==> src/rtl/mig_wr_drain_if.sv <==
// FIFO read port plus MIG application write-data and command channels
// between the drain stage (master) and the FIFO/MIG side (slave).
interface mig_wr_drain_if #(
  parameter int unsigned DW     = 32,
  parameter int unsigned APP_DW = 128,
  parameter int unsigned ADDR_W = 28
);
  logic                  fifo_empty;
  logic [DW-1:0]         fifo_rdata;
  logic                  fifo_re;
  logic [ADDR_W-1:0]     app_addr;
  logic [2:0]            app_cmd;
  logic                  app_en;
  logic                  app_rdy;
  logic [APP_DW-1:0]     app_wdf_data;
  logic                  app_wdf_wren;
  logic                  app_wdf_end;
  logic [APP_DW/8-1:0]   app_wdf_mask;
  logic                  app_wdf_rdy;

  modport master (
    input  fifo_empty, fifo_rdata, app_rdy, app_wdf_rdy,
    output fifo_re, app_addr, app_cmd, app_en,
           app_wdf_data, app_wdf_wren, app_wdf_end, app_wdf_mask
  );

  modport slave (
    output fifo_empty, fifo_rdata, app_rdy, app_wdf_rdy,
    input  fifo_re, app_addr, app_cmd, app_en,
           app_wdf_data, app_wdf_wren, app_wdf_end, app_wdf_mask
  );
endinterface

==> src/rtl/mig_wr_drain.sv <==
// Pops APP_DW/DW FIFO words into one MIG data beat, writes it on app_wdf_*,
// then issues the matching write command at an auto-incrementing address.
module mig_wr_drain #(
  parameter int unsigned DW        = 32,
  parameter int unsigned APP_DW    = 128,
  parameter int unsigned ADDR_W    = 28,
  parameter int unsigned BASE_ADDR = 0,
  parameter int unsigned ADDR_STEP = 8
) (
  input  logic              clk,
  input  logic              rstn,
  input  logic              enable,
  mig_wr_drain_if.master    bus,
  output logic              busy,
  output logic [31:0]       beat_cnt
);

  localparam int unsigned RATIO = APP_DW / DW;
  localparam int unsigned IDX_W = (RATIO > 1) ? $clog2(RATIO) : 1;
  localparam logic [IDX_W-1:0] IDX_LAST = IDX_W'(RATIO - 1);

  typedef enum logic [1:0] {
    IDLE  = 2'd0,
    FILL  = 2'd1,
    WDATA = 2'd2,
    CMD   = 2'd3
  } state_t;

  state_t              state;
  state_t              state_nxt;
  logic [IDX_W-1:0]    idx;
  logic [APP_DW-1:0]   pack;
  logic [ADDR_W-1:0]   cur_addr;

  logic                fifo_re;
  logic                app_en;
  logic                wdf_wren;
  logic                cmd_acc;

  assign cmd_acc = (state == CMD) && bus.app_rdy;

  // State register
  always_ff @(posedge clk or negedge rstn) begin
    if (!rstn) state <= IDLE;
    else       state <= state_nxt;
  end

  // Next-state logic
  always_comb begin
    state_nxt = state;
    unique case (state)
      IDLE:    if (enable) state_nxt = FILL;
      FILL:    if (fifo_re && (idx == IDX_LAST)) state_nxt = WDATA;
      WDATA:   if (bus.app_wdf_rdy) state_nxt = CMD;
      CMD:     if (bus.app_rdy) state_nxt = enable ? FILL : IDLE;
      default: state_nxt = IDLE;
    endcase
  end

  // Moore output decode; fifo_re additionally gated by the empty flag
  always_comb begin
    fifo_re  = 1'b0;
    app_en   = 1'b0;
    wdf_wren = 1'b0;
    busy     = 1'b0;
    unique case (state)
      IDLE:    busy = 1'b0;
      FILL:    begin busy = 1'b1; fifo_re = !bus.fifo_empty; end
      WDATA:   begin busy = 1'b1; wdf_wren = 1'b1; end
      CMD:     begin busy = 1'b1; app_en = 1'b1; end
      default: busy = 1'b0;
    endcase
  end

  // Lane packing, address and beat bookkeeping
  always_ff @(posedge clk or negedge rstn) begin
    if (!rstn) begin
      idx      <= '0;
      pack     <= '0;
      cur_addr <= ADDR_W'(BASE_ADDR);
      beat_cnt <= 32'd0;
    end else begin
      if (fifo_re) begin
        idx <= (idx == IDX_LAST) ? '0 : idx + IDX_W'(1);
        for (int unsigned l = 0; l < RATIO; l++) begin
          if (idx == IDX_W'(l)) pack[l*DW +: DW] <= bus.fifo_rdata;
        end
      end
      if (cmd_acc) begin
        cur_addr <= cur_addr + ADDR_W'(ADDR_STEP);
        beat_cnt <= beat_cnt + 32'd1;
      end
    end
  end

  assign bus.fifo_re      = fifo_re;
  assign bus.app_en       = app_en;
  assign bus.app_addr     = cur_addr;
  assign bus.app_cmd      = 3'b000;
  assign bus.app_wdf_data = pack;
  assign bus.app_wdf_wren = wdf_wren;
  assign bus.app_wdf_end  = wdf_wren;
  assign bus.app_wdf_mask = '0;

endmodule

==> src/flat_wrapper.sv <==
// flat-port wrapper written by rule: the top's interface ports become plain ports
module mig_wr_drain_flat 
#(
  parameter int unsigned DW        = 32,
  parameter int unsigned APP_DW    = 128,
  parameter int unsigned ADDR_W    = 28,
  parameter int unsigned BASE_ADDR = 0,
  parameter int unsigned ADDR_STEP = 8
)
  (clk, rstn, enable, busy, beat_cnt, bus_fifo_empty, bus_fifo_rdata, bus_app_rdy, bus_app_wdf_rdy, bus_fifo_re, bus_app_addr, bus_app_cmd, bus_app_en, bus_app_wdf_data, bus_app_wdf_wren, bus_app_wdf_end, bus_app_wdf_mask);
  mig_wr_drain_if #(.DW(DW), .APP_DW(APP_DW), .ADDR_W(ADDR_W)) bus_i ();
  input  logic clk;
  input  logic rstn;
  input  logic enable;
  output logic busy;
  output logic [31:0] beat_cnt;
  input wire logic [$bits(bus_i.fifo_empty)-1:0] bus_fifo_empty;
  input wire logic [$bits(bus_i.fifo_rdata)-1:0] bus_fifo_rdata;
  input wire logic [$bits(bus_i.app_rdy)-1:0] bus_app_rdy;
  input wire logic [$bits(bus_i.app_wdf_rdy)-1:0] bus_app_wdf_rdy;
  output wire logic [$bits(bus_i.fifo_re)-1:0] bus_fifo_re;
  output wire logic [$bits(bus_i.app_addr)-1:0] bus_app_addr;
  output wire logic [$bits(bus_i.app_cmd)-1:0] bus_app_cmd;
  output wire logic [$bits(bus_i.app_en)-1:0] bus_app_en;
  output wire logic [$bits(bus_i.app_wdf_data)-1:0] bus_app_wdf_data;
  output wire logic [$bits(bus_i.app_wdf_wren)-1:0] bus_app_wdf_wren;
  output wire logic [$bits(bus_i.app_wdf_end)-1:0] bus_app_wdf_end;
  output wire logic [$bits(bus_i.app_wdf_mask)-1:0] bus_app_wdf_mask;
  assign bus_i.fifo_empty = bus_fifo_empty;
  assign bus_i.fifo_rdata = bus_fifo_rdata;
  assign bus_i.app_rdy = bus_app_rdy;
  assign bus_i.app_wdf_rdy = bus_app_wdf_rdy;
  assign bus_fifo_re = bus_i.fifo_re;
  assign bus_app_addr = bus_i.app_addr;
  assign bus_app_cmd = bus_i.app_cmd;
  assign bus_app_en = bus_i.app_en;
  assign bus_app_wdf_data = bus_i.app_wdf_data;
  assign bus_app_wdf_wren = bus_i.app_wdf_wren;
  assign bus_app_wdf_end = bus_i.app_wdf_end;
  assign bus_app_wdf_mask = bus_i.app_wdf_mask;
  mig_wr_drain #(.DW(DW), .APP_DW(APP_DW), .ADDR_W(ADDR_W), .BASE_ADDR(BASE_ADDR), .ADDR_STEP(ADDR_STEP)) u_core (.clk(clk), .rstn(rstn), .enable(enable), .bus(bus_i), .busy(busy), .beat_cnt(beat_cnt));
endmodule
==> config.mk <==
export PLATFORM = asap7
export DESIGN_NAME = mig_wr_drain_flat
export DESIGN_NICKNAME = d
export VERILOG_FILES = /design/src/rtl/mig_wr_drain_if.sv /design/src/rtl/mig_wr_drain.sv /design/src/flat_wrapper.sv
export SDC_FILE = /design/constraint.sdc
export NUM_CORES = 1
export LEC_CHECK = 0
export CAP_MARGIN = 30
export CELL_PAD_IN_SITES_DETAIL_PLACEMENT = 0
export CELL_PAD_IN_SITES_GLOBAL_PLACEMENT = 1
export CORE_MARGIN = 1.5
export CORE_UTILIZATION = 40
export CORNER = TC
export DETAILED_ROUTE_END_ITERATION = 10
export DONT_BUFFER_PORTS = 1
export GPL_TIMING_DRIVEN = 0
export PLACE_DENSITY = 0.8
export RECOVER_POWER = 25
export SETUP_SLACK_MARGIN = 40.0
export SYNTH_ARGS = -nofsm -noshare
export SYNTH_HDL_FRONTEND = slang
export SYNTH_SLANG_ARGS = --single-unit
==> constraint.sdc <==
# times in ps, capacitances in fF
create_clock -name clk -period 285 [get_ports clk]
set_input_delay 0 -clock clk [delete_from_list [all_inputs] [get_ports clk]]
set_output_delay 0 -clock clk [all_outputs]
set_load 1 [all_outputs]
==> key figures, run 1 <==
Worst setup path
  – WS Path Type: flop to flop
  – Crit path DAT: 365 ps
  – Startpoint types: flop
  – CP Max Fanout: 5
  – Worst Path Required: 352 ps
  – Element type at the critical path end: flop

Die
  – I/O pin cnt: 250
  – Core footprint: 314 um^2
  – Die Wd: 20.9 um
  – Site row count: 65
  – Die Y: 20.9 um
  – Initial Util: 41.0%
  – Total Die Area: 438 um^2

Placed design
  – Post-DP Area: 143 um^2
  – Hpwl dp: 2.21 mm
  – GP Congestion: 0.570
  – Placed Cells: 1202
  – Dpl ws: -32.8 ps
  – Port bufs: 0

Synthesis
  – Main area contributors after synthesis: DFFASRHQNx1 (56%), OA21x2 (10%), NAND2x1 (8.8%), XNOR2x2 (6.7%), INVx1 (6.5%)
  – Mapped cell area: 129 um^2
  – Yosys top cell by area: DFFASRHQNx1
  – Share of the yosys chip area belonging to registers: 55.7%
  – Unique masters post-synth: 21
  – Ys Warns: 1
  – Yosys reg bits: 189
  – Post-synth top area share: 55.7%
  – Synthesized area per cell: 0.149 um^2
  – Post-Syn Instances: 863

STA
  – Fin crit share: 105%
  – Final worst slack: -13.4 ps
  – Minimum clock period: 298 ps
  – Slew Viols, Final: 78
  – Slew @ Worst Pin: 401 ps
  – Worst hold slack: 8.59 ps
  – Fmax: 3350 MHz
  – Final setup fails: 70
  – Relative slew slack: -25.5%
  – Setup TNS: -389 ps
  – Unrepaired setup endpoints after global routing: yes
  – Fin Clk Skew: 7.01 ps
  – Final Hold Fails: 0

CTS
  – Clk pin slew, worst setup/hold paths: 21 ps
  – Root buf cell: BUFx4
  – CTS tree: built
  – Sink Count: 189
  – Number of H-tree levels: 4
  – CTS Buf Count: 17
  – Clock buffer depth: 2
  – Worst-Skew Late Latency: 88 ps

Power and ir drop
  – Switch share: 35.1%
  – Pwr Total: 3.60 mW
  – Peak VDD IR: 0.00545 V
  – Logic pwr share: 40.9%
  – Internal: 2.33 mW
  – Sw power: 1.26 mW
  – P per Cell Area: 19800 nW/um^2
  – P_leak: 149 nW
  – Sequential power share: 41.9%
  – Clock Power Share: 17.2%

Min path
  – Worst min path class: primary input to flop

Routing
  – Remaining antenna violation count after routing: 0
  – Routed wire length: 3.42 mm
  – Vias per cell: 6.36
  – Routed WL per cell: 2.30 um
  – DRC viols: 0
  – Detailed Routing Iterations Pass 1: 4
  – Vias: 9439
  – Starting DRT DRC Count: 197

Global routing
  – Vias in the first global route: 8847
  – Total GRT Usage: 9.38%
  – Largest net degree at the start of global routing: 188
  – Congestion Overflow GR: 0
  – First-pass GRT wire length: 5.12 mm

Status
  – Failing checks: max-slew violations, negative setup slack
  – Outcome: finished with violations

Finish
  – Layout Utilization: 57.8%
  – Share of layout cells above drive strength 1: 48.7%
  – Fin nets: 1379
  – Filler cell count: 1513
  – Final Cell Area: 181 um^2
  – Ant. Diodes: 0
  – Cell Count, Final, Fillers Out: 1484
  – Layout area overhead: 41.2%

Run
  – Maxcap violations: 0
final cells by class:
class / instances / area (um^2) / area share (%)
buffer: 58 / 8.25 / 4.55
clock buffer: 20 / 3.79 / 2.09
clock inverter: 12 / 1.88 / 1.04
inverter: 192 / 8.51 / 4.69
multi-input combinational: 422 / 51.1 / 28.1
sequential: 189 / 71.6 / 39.5
tap: 130 / 3.79 / 2.09
tie: 211 / 9.23 / 5.09
timing repair buffer: 250 / 23.3 / 12.8
logic make-up after synthesis:
logic type,synth area share (%)
buf+inv,9.90
simple gates,16.6
flops,55.7
compound gates,10.8
xor+xnor,6.87
other cells,0.0681
flip-flops by register name, summed over array words and instances (netlist names):
signal	flops
u_core.bus.app_addr	25
u_core.bus.app_wdf_data	128
u_core.idx	2
u_core.state	2
u_core.beat_cnt	32
worst paths after layout:
path,startpoint,to,slack (ps),depth (start not counted)
min in group asynchronous,rstn,u_core.bus.app_wdf_data[38]$_DFFE_PN0P_,41,7
worst min register to register,u_core.bus.app_wdf_data[101]$_DFFE_PN0P_,u_core.bus.app_wdf_data[101]$_DFFE_PN0P_,70,2
worst min-delay path,bus_fifo_rdata[5],u_core.bus.app_wdf_data[69]$_DFFE_PN0P_,9,6
max in group asynchronous,rstn,u_core.bus.app_wdf_data[116]$_DFFE_PN0P_,-10,8
worst max-delay path,u_core.state[0]$_DFFE_PN0P_,u_core.bus.app_addr[20]$_DFFE_PN0P_,-13,6
worst max register to register,u_core.state[0]$_DFFE_PN0P_,u_core.bus.app_addr[20]$_DFFE_PN0P_,-13,6
worst max-delay path, cell delays in order (launching register included):
cell and delay [ps]:
DFFASRHQNx1 67, BUFx6f 26, OR2x6 28, OR4x2 58
BUFx6f 26, OR5x1 43, XNOR2x2 30
Yosys cell counts:
cell and n:
AND2x2 6, TIEHIx1 1, NAND2x1 129, BUFx6f 1, TIELOx1 1, XNOR2x1 1
AND3x1 1, AOI21x1 1, OR2x2 8, OA21x2 129, BUFx2 55, INVx1 192
OR4x1 33, OAI21x1 4, BUFx3 2, OR3x1 28, OR5x1 20, DFFASRHQNx1 189
NOR2x1 7, XNOR2x2 54, AO32x1 1
repair_timing:
item | 4_1_cts | 5_1_grt
hold buffers | 184 | 3
pin swaps | 37 | 21
hold endpoints to repair | 332 | 46
setup buffers | 33 | 5
endpoints found under the setup margin | 180 | 185
cloned | 22 | 1
power by group through the flow:
stage	Clock, mW	Sequential (mW)	Combinational (mW)
2_1_floorplan	0	1.43	0.925
3_3_place_gp	0	1.46	1.04
3_5_place_dp	0	1.46	1.05
4_1_cts	0.627	1.49	1.44
5_1_grt	0.650	1.53	1.55
6_report	0.619	1.51	1.47
layer usage:
layer  vias to the layer above  global-route usage (%)  wire length [um]
M7                           -                       0                 0
M6                           0                       0                 0
M5                           0                    2.11               115
M4                         134                    4.60               456
M3                         661                    19.2              1670
M2                        5261                    20.1              1170
M1                        3383                       -                 -
placed cells by master (no fill, tap or decap), types with 5 or more instances in the layout:
cell type and instances:
BUFx10 16, BUFx12f 33, BUFx2 211, BUFx3 32, BUFx6f 31, DFFASRHQNx1 189, INVx1 189, NAND2x1 18
NAND2x2 111, NOR2x2 5, OA21x2 129, OR2x2 7, OR3x1 27, OR4x1 31, OR5x1 20, TIEHIx1 189
TIELOx1 22, XNOR2x2 54
Power figures use the tool's default switching activity.
==> run 2: changes to the inputs <==
Settings changed: CTS_BUF_LIST set to BUFx4_ASAP7_75t_R.
==> run 2 against run 1 <==
Against the previous run:
- the run ends with negative setup slack unresolved
- flip-flop and latch count is the same
- power fell by 5.6%
- maximum frequency fell by 1.3%
- non-clock buffer count is 14 lower
- first-iteration DRC count up 7.1%
- combinational power is essentially flat
- die area stayed put
- critical path type unchanged
- critical endpoint unchanged
==> key figures, run 2 (synthesis results as in run 1) <==
Worst setup path
  – Crit path DAT: 363 ps (was 365 ps)
  – R2R depth: 6 (unchanged)
  – Worst Path Required: 346 ps (was 352 ps)
  – WP buf/inv: 2 (unchanged)
  – Element type at the critical path end: flop (unchanged)
  – CP Max Fanout: 10 (was 5)
  – Startpoint types: flop (unchanged)
  – Slowest CP cell: DFFASRHQNx1 (unchanged)
  – WS Path Type: flop to flop (unchanged)
  – CP Cell Sequence: BUFx3 -> OR2x6 -> OR4x1 -> BUFx6f -> OR5x1 -> XNOR2x2 (was BUFx6f -> OR2x6 -> OR4x2 -> BUFx6f -> OR5x1 -> XNOR2x2)
  – CP Depth: 6 (unchanged)
  – CP max stage delay: 65 ps (was 67 ps)
  – CP top delay family: simple AND/OR/NAND/NOR gates (unchanged)

Min path
  – Worst min path class: primary input to flop (unchanged)
  – Worst hold path depth: 5 (was 6)

Routing
  – DRC viols: 0 (unchanged)
  – Routed wire length: 3.41 mm (was 3.42 mm)
  – Detailed Routing Iterations Pass 1: 4 (unchanged)
  – Remaining antenna violation count after routing: 0 (unchanged)
  – Routed WL per cell: 2.32 um (was 2.30 um)
  – Vias per cell: 6.34 (was 6.36)
  – Vias: 9326 (was 9439)
  – Starting DRT DRC Count: 211 (was 197)

Power and ir drop
  – Peak VDD IR: 0.00482 V (was 0.00545 V)
  – Sw power: 1.25 mW (was 1.26 mW)
  – Internal: 2.15 mW (was 2.33 mW)
  – Clock Power Share: 13.1% (was 17.2%)
  – Pwr Total: 3.40 mW (was 3.60 mW)
  – P per Cell Area: 19000 nW/um^2 (was 19800 nW/um^2)
  – P_leak: 142 nW (was 149 nW)
  – Switch share: 36.7% (was 35.1%)
  – Sequential power share: 44.4% (was 41.9%)
  – Logic pwr share: 42.5% (was 40.9%)

STA
  – Final worst slack: -17.2 ps (was -13.4 ps)
  – Relative slew slack: 30.2% (was -25.5%)
  – Slew Viols, Final: 0 (was 78)
  – Fin crit share: 106% (was 105%)
  – Final Hold Fails: 0 (unchanged)
  – Final setup fails: 28 (was 70)
  – Slew @ Worst Pin: 223 ps (was 401 ps)
  – Fin Clk Skew: 7.18 ps (was 7.01 ps)
  – Setup TNS: -190 ps (was -389 ps)
  – Unrepaired setup endpoints after global routing: yes (unchanged)
  – Minimum clock period: 302 ps (was 298 ps)
  – Fmax: 3310 MHz (was 3350 MHz)

CTS
  – Clock buffer depth: 2 (unchanged)
  – Clk pin slew, worst setup/hold paths: 29 ps (was 21 ps)
  – Number of H-tree levels: 4 (unchanged)
  – CTS Buf Count: 17 (unchanged)
  – Worst-Skew Late Latency: 80 ps (was 88 ps)
  – Sink Count: 189 (unchanged)
  – Root buf cell: BUFx4 (unchanged)
  – CTS tree: built (unchanged)

Placed design
  – GP Congestion: 0.570 (unchanged)
  – Placed Cells: 1202 (unchanged)
  – Post-DP Area: 143 um^2 (unchanged)
  – Port bufs: 0 (unchanged)
  – Hpwl dp: 2.21 mm (unchanged)

Die
  – Die Y: 20.9 um (unchanged)
  – I/O pin cnt: 250 (unchanged)
  – Die Wd: 20.9 um (unchanged)
  – Initial Util: 41.0% (unchanged)
  – Total Die Area: 438 um^2 (unchanged)
  – Core footprint: 314 um^2 (unchanged)
  – Site row count: 65 (unchanged)

Global routing
  – Vias in the first global route: 8793 (was 8847)
  – Congestion Overflow GR: 0 (unchanged)
  – Largest net degree at the start of global routing: 149 (was 188)
  – Total GRT Usage: 9.38% (about the same)
  – First-pass GRT wire length: 5.09 mm (was 5.12 mm)

Finish
  – Share of layout cells above drive strength 1: 48.4% (was 48.7%)
  – Largest register FFs: 128 (unchanged)
  – Cell Count, Final, Fillers Out: 1470 (was 1484)
  – Fin nets: 1365 (was 1379)
  – Ant. Diodes: 0 (unchanged)
  – Most frequent cells in the layout: BUFx2 (208), INVx1 (190), DFFASRHQNx1 (189), TIEHIx1 (189), OA21x2 (129) (was BUFx2 (211), INVx1 (189), DFFASRHQNx1 (189), TIEHIx1 (189), OA21x2 (129))
  – Final Cell Area: 179 um^2 (was 181 um^2)
  – Commonest non-fill, non-tap cell in the layout: BUFx2 (unchanged)
  – Layout area overhead: 38.9% (was 41.2%)

Status
  – Failing checks: negative setup slack (was max-slew violations, negative setup slack)
  – Outcome: finished with violations (unchanged)

Run
  – Maxcap violations: 0 (unchanged)
==> run 2: final cells by class <==
cell class	instances	area, um^2
multi-input cells	422	51.3
flip-flops and latches	189	71.6
inverters	192	8.47
tie cells	211	9.23
clock buffers	18	1.84
plain buffers	58	8.14
repair buffers	236	22.1
clock inverters	14	2.00
fillers	1539	135
well taps	130	3.79
==> run 2: final timing paths <==
kind                                                               start  slack [ps]                                       end
max in group asynchronous                                           rstn         116   u_core.bus.app_wdf_data[62]$_DFFE_PN0P_
worst max-delay path                         u_core.state[0]$_DFFE_PN0P_         -17       u_core.bus.app_addr[20]$_DFFE_PN0P_
worst min register to register  u_core.bus.app_wdf_data[121]$_DFFE_PN0P_          69  u_core.bus.app_wdf_data[121]$_DFFE_PN0P_
min in group asynchronous                                           rstn          12   u_core.bus.app_wdf_data[71]$_DFFE_PN0P_
worst max register to register               u_core.state[0]$_DFFE_PN0P_         -17       u_core.bus.app_addr[20]$_DFFE_PN0P_
worst min-delay path                                              enable          10               u_core.state[0]$_DFFE_PN0P_
==> run 2: power by group through the flow <==
stage / sequential (mW) / clock [mW] / combinational, mW
final: 1.51 / 0.446 / 1.44
after global routing: 1.53 / 0.476 / 1.52
after CTS: 1.50 / 0.453 / 1.44
after detailed placement: 1.46 / 0 / 1.05
after global placement: 1.46 / 0 / 1.04
after floorplan: 1.43 / 0 / 0.925
==> run 2: repair_timing <==
action,CTS,global route
pin swaps,28,7
gates cloned,20,0
hold buffers,184,2
hold endpoints to repair,331,2
setup endpoints to repair,180,184
setup buffers,25,3
==> run 2: stage by stage <==
| stage | setup WS, ps | utilization (%) | hold slack, ps |
|---|---|---|---|
| global route | -25.0 | 56.9 | 2.86 |
| global placement | -30.5 | 45.6 | -15.7 |
| detailed placement | -32.8 | 45.6 | -14.4 |
| CTS | -15.4 | 56.3 | 1.85 |
| finish | -17.2 | 56.9 | 10.3 |
| floorplan | -11.9 | - | -21.2 |
==> run 2: worst reg2reg max path: stages (launching register included) <==
cell	delay, ps
DFFASRHQNx1	65
BUFx3	32
OR2x6	33
OR4x1	52
BUFx6f	30
OR5x1	45
XNOR2x2	31
==> run 2: per-layer routing <==
layer	part of all wire (%)	routed length [um]	track usage (%)	vias up
M4	13	452	4.69	126
M2	35	1180	20.1	5174
M5	3.2	108	1.99	0
M7	0	0	0	-
M6	0	0	0	0
M3	49	1670	19.2	671
M1	-	-	-	3355
==> run 3: changes to the inputs <==
Settings changed: ABC_AREA set to 1, PLACE_DENSITY 0.8 to 0.81.
==> run 3 against run 2 <==
Against the previous run:
- the flow finishes with violations (negative hold slack, max-slew violations)
- clock power shrank 4%
- worst setup slack improved by 21 ps
- combinational power up 6%
- first-iteration DRC count decreased by 40%
- worst hold slack got worse by 41 ps
- global-route usage is 0.30 points lower
==> key figures, run 3 <==
STA
  – Slew @ Worst Pin: 344 ps (was 223 ps)
  – Minimum clock period: 281 ps (was 302 ps)
  – Final setup fails: 0 (was 28)
  – Relative slew slack: -7.57% (was 30.2%)
  – Unrepaired setup endpoints after global routing: yes (unchanged)
  – Worst hold slack: -30.9 ps (was 10.3 ps)
  – Fin Clk Skew: 6.79 ps (was 7.18 ps)
  – Fmax: 3560 MHz (was 3310 MHz)
  – Slew Viols, Final: 73 (was 0)
  – Fin crit share: 98.7% (was 106%)
  – Final Hold Fails: 5 (was 0)

Routing
  – Routed WL per cell: 2.21 um (was 2.32 um)
  – DRC viols: 0 (unchanged)
  – Detailed Routing Iterations Pass 1: 3 (was 4)
  – Remaining antenna violation count after routing: 0 (unchanged)
  – Starting DRT DRC Count: 127 (was 211)
  – Vias: 10.2k (was 9326)
  – Vias per cell: 6.25 (was 6.34)
  – Routed wire length: 3.59 mm (was 3.41 mm)

Synthesis
  – Yosys top cell by area: DFFASRHQNx1 (unchanged)
  – Share of the yosys chip area belonging to registers: 50.7% (was 55.7%)
  – Yosys reg bits: 189 (unchanged)
  – Post-Syn Instances: 992 (was 863)
  – Main area contributors after synthesis: DFFASRHQNx1 (51%), NOR2x1 (13%), AO21x1 (8.2%), INVx1 (6.6%), XOR2x2 (4.3%) (was DFFASRHQNx1 (56%), OA21x2 (10%), NAND2x1 (8.8%), XNOR2x2 (6.7%), INVx1 (6.5%))
  – Synthesized area per cell: 0.143 um^2 (was 0.149 um^2)
  – Post-synth top area share: 50.7% (was 55.7%)
  – Count leader, synth: NOR2x1 (was INVx1)
  – Post-synth top flop: DFFASRHQNx1 (unchanged)
  – Unique masters post-synth: 29 (was 21)
  – Async set-or-reset flop fraction in the synthesized netlist: 100% (unchanged)
  – Most common library cells after synthesis: NOR2x1 (215), INVx1 (212), DFFASRHQNx1 (189), AO21x1 (132), NAND2x1 (58) (was INVx1 (192), DFFASRHQNx1 (189), NAND2x1 (129), OA21x2 (129), BUFx2 (55))
  – Mapped cell area: 141 um^2 (was 129 um^2)
  – Ys Warns: 1 (unchanged)

Finish
  – Final Cell Area: 193 um^2 (was 179 um^2)
  – Fin nets: 1514 (was 1365)
  – Share of layout cells above drive strength 1: 37.7% (was 48.4%)
  – Largest register FFs: 128 (unchanged)
  – Most frequent cells in the layout: INVx1 (210), BUFx2 (204), DFFASRHQNx1 (189), TIEHIx1 (189), AO21x1 (132) (was BUFx2 (208), INVx1 (190), DFFASRHQNx1 (189), TIEHIx1 (189), OA21x2 (129))
  – Filler cell count: 1630 (was 1539)
  – Commonest non-fill, non-tap cell in the layout: INVx1 (was BUFx2)
  – Ant. Diodes: 0 (unchanged)
  – Layout area overhead: 36.7% (was 38.9%)

Die
  – Die Wd: 21.8 um (was 20.9 um)
  – Core footprint: 349 um^2 (was 314 um^2)
  – Site row count: 69 (was 65)
  – Initial Util: 40.5% (was 41.0%)
  – Total Die Area: 475 um^2 (was 438 um^2)
  – I/O pin cnt: 250 (unchanged)
  – Die Y: 21.8 um (was 20.9 um)

Global routing
  – Total GRT Usage: 9.08% (was 9.38%)
  – Largest net degree at the start of global routing: 190 (was 149)
  – Congestion Overflow GR: 0 (unchanged)
  – First-pass GRT wire length: 5.47 mm (was 5.09 mm)
  – Vias in the first global route: 9615 (was 8793)

Power and ir drop
  – Switch share: 38.4% (was 36.7%)
  – Clock Power Share: 12.3% (was 13.1%)
  – Sw power: 1.34 mW (was 1.25 mW)
  – P per Cell Area: 18000 nW/um^2 (was 19000 nW/um^2)
  – P_leak: 151 nW (was 142 nW)
  – Logic pwr share: 43.5% (was 42.5%)
  – Peak VDD IR: 0.00509 V (was 0.00482 V)
  – Sequential power share: 44.1% (was 44.4%)
  – Internal: 2.15 mW (about the same)

Worst setup path
  – WS Path Type: flop to flop (unchanged)
  – CP Max Fanout: 8 (was 10)
  – Element type at the critical path end: flop (unchanged)
  – Worst Path Required: 346 ps (about the same)
  – Crit path DAT: 343 ps (was 363 ps)
  – R2R Setup Slk: 4 ps (was -17 ps)
  – Startpoint types: flop (unchanged)

CTS
  – Sink Count: 189 (unchanged)
  – CTS tree: built (unchanged)
  – Clk pin slew, worst setup/hold paths: 32 ps (was 29 ps)
  – Clock buffer depth: 2 (unchanged)
  – Number of H-tree levels: 4 (unchanged)
  – CTS Buf Count: 17 (unchanged)
  – Worst-Skew Late Latency: 81 ps (was 80 ps)
  – Root buf cell: BUFx4 (unchanged)

Status
  – Failing checks: negative hold slack, max-slew violations (was negative setup slack)
  – Outcome: finished with violations (unchanged)

Min path
  – Worst min path class: primary input to flop (unchanged)

Placed design
  – Hpwl dp: 2.45 mm (was 2.21 mm)
  – Port bufs: 0 (unchanged)
  – GP Congestion: 0.569 (was 0.570)
  – Post-DP Area: 163 um^2 (was 143 um^2)

Run
  – Maxcap violations: 0 (unchanged)
## run 3: cell type report
| class | instances | area (um^2) | area share (%) |
|---|---|---|---|
| Timing Repair Buffer | 256 | 23.6 | 12.2 |
| Buffer | 54 | 8.40 | 4.35 |
| Clock buffer | 19 | 1.94 | 1.00 |
| Multi-Input combinational cell | 532 | 63.2 | 32.7 |
| Inverter | 215 | 9.62 | 4.98 |
| Tie cell | 211 | 9.23 | 4.78 |
| Sequential cell | 189 | 71.6 | 37.1 |
| Tap cell | 138 | 4.02 | 2.08 |
| Clock inverter | 13 | 1.53 | 0.792 |
## run 3: routing by layer
| metal | vias to the layer above | global-route usage, % | wire (um) |
|---|---|---|---|
| M7 | - | 0 | 1 |
| M4 | 177 | 3.50 | 386 |
| M2 | 5613 | 18.7 | 1210 |
| M5 | 2 | 2.76 | 159 |
| M1 | 3666 | - | - |
| M3 | 712 | 19.3 | 1830 |
| M6 | 2 | 0 | 0 |
## run 3: logic make-up (layout without fill, tap and decap cells)
group,count (synthesis),after routing,share of synthesized area [%]
buffers and inverters,269,557,11.4
flip-flops,189,189,50.7
AO/OA/AOI/OAI,152,152,9.76
XOR/XNOR,41,41,4.68
other,2,211,0.0619
AND/OR/NAND/NOR,339,339,23.4
## run 3: what timing repair did
| action | CTS | global route |
|---|---|---|
| endpoints found under the hold margin | 356 | 65 |
| pin swaps | 24 | 33 |
| setup buffers | 38 | 18 |
| hold buffers | 178 | 7 |
| cloned | 11 | 2 |
| endpoints found under the setup margin | 185 | 190 |
## run 3: worst max-delay path, stage by stage, from the launching register on
cell         delay [ps]
DFFASRHQNx1          66
BUFx6f               24
BUFx6f               18
NAND2x2              13
NOR2x2               22
AND3x2               30
BUFx6f               24
BUFx12f              25
NOR2x2               11
AO21x1               16
## run 3: power by group through the flow
stage                     Combinational [mW]  Clock (mW)  Sequential (mW)
after floorplan                         1.09           0             1.52
after global routing                    1.60       0.458             1.56
final                                   1.52       0.430             1.54
after CTS                               1.44       0.438             1.53
after detailed placement                1.23           0             1.56
after global placement                  1.21           0             1.55
## run 3: final timing paths
| path | endpoint | startpoint | cells after the start |
|---|---|---|---|
| max in group asynchronous | u_core.bus.app_addr[23]$_DFFE_PN0P_ | rstn | 8 |
| worst min-delay path | u_core.state[1]$_DFFE_PN0P_ | bus_fifo_empty | 4 |
| worst max-delay path | u_core.bus.app_wdf_data[22]$_DFFE_PN0P_ | u_core.state[1]$_DFFE_PN0P_ | 9 |
| min in group asynchronous | u_core.bus.app_wdf_data[109]$_DFFE_PN0P_ | rstn | 7 |
| worst min register to register | u_core.bus.app_addr[15]$_DFFE_PN0P_ | u_core.bus.app_addr[15]$_DFFE_PN0P_ | 1 |
| worst max register to register | u_core.bus.app_wdf_data[22]$_DFFE_PN0P_ | u_core.state[1]$_DFFE_PN0P_ | 9 |
## run 3: stage by stage
| stage | instances | power [mW] | TNS (ps) | setup slack (ps) | utilization, % |
|---|---|---|---|---|---|
| floorplan | 1201 | 2.62 | 0 | 22.7 | - |
| global placement | 1339 | 2.77 | -0.451 | -0.451 | 46.6 |
| detailed placement | 1339 | 2.79 | -10.7 | -2.17 | 46.6 |
| CTS | 1598 | 3.41 | 0 | 9.54 | 53.7 |
| global route | 1627 | 3.61 | -102 | -5.90 | 55.3 |
| finish | 1627 | 3.48 | 0 | 3.78 | 55.3 |
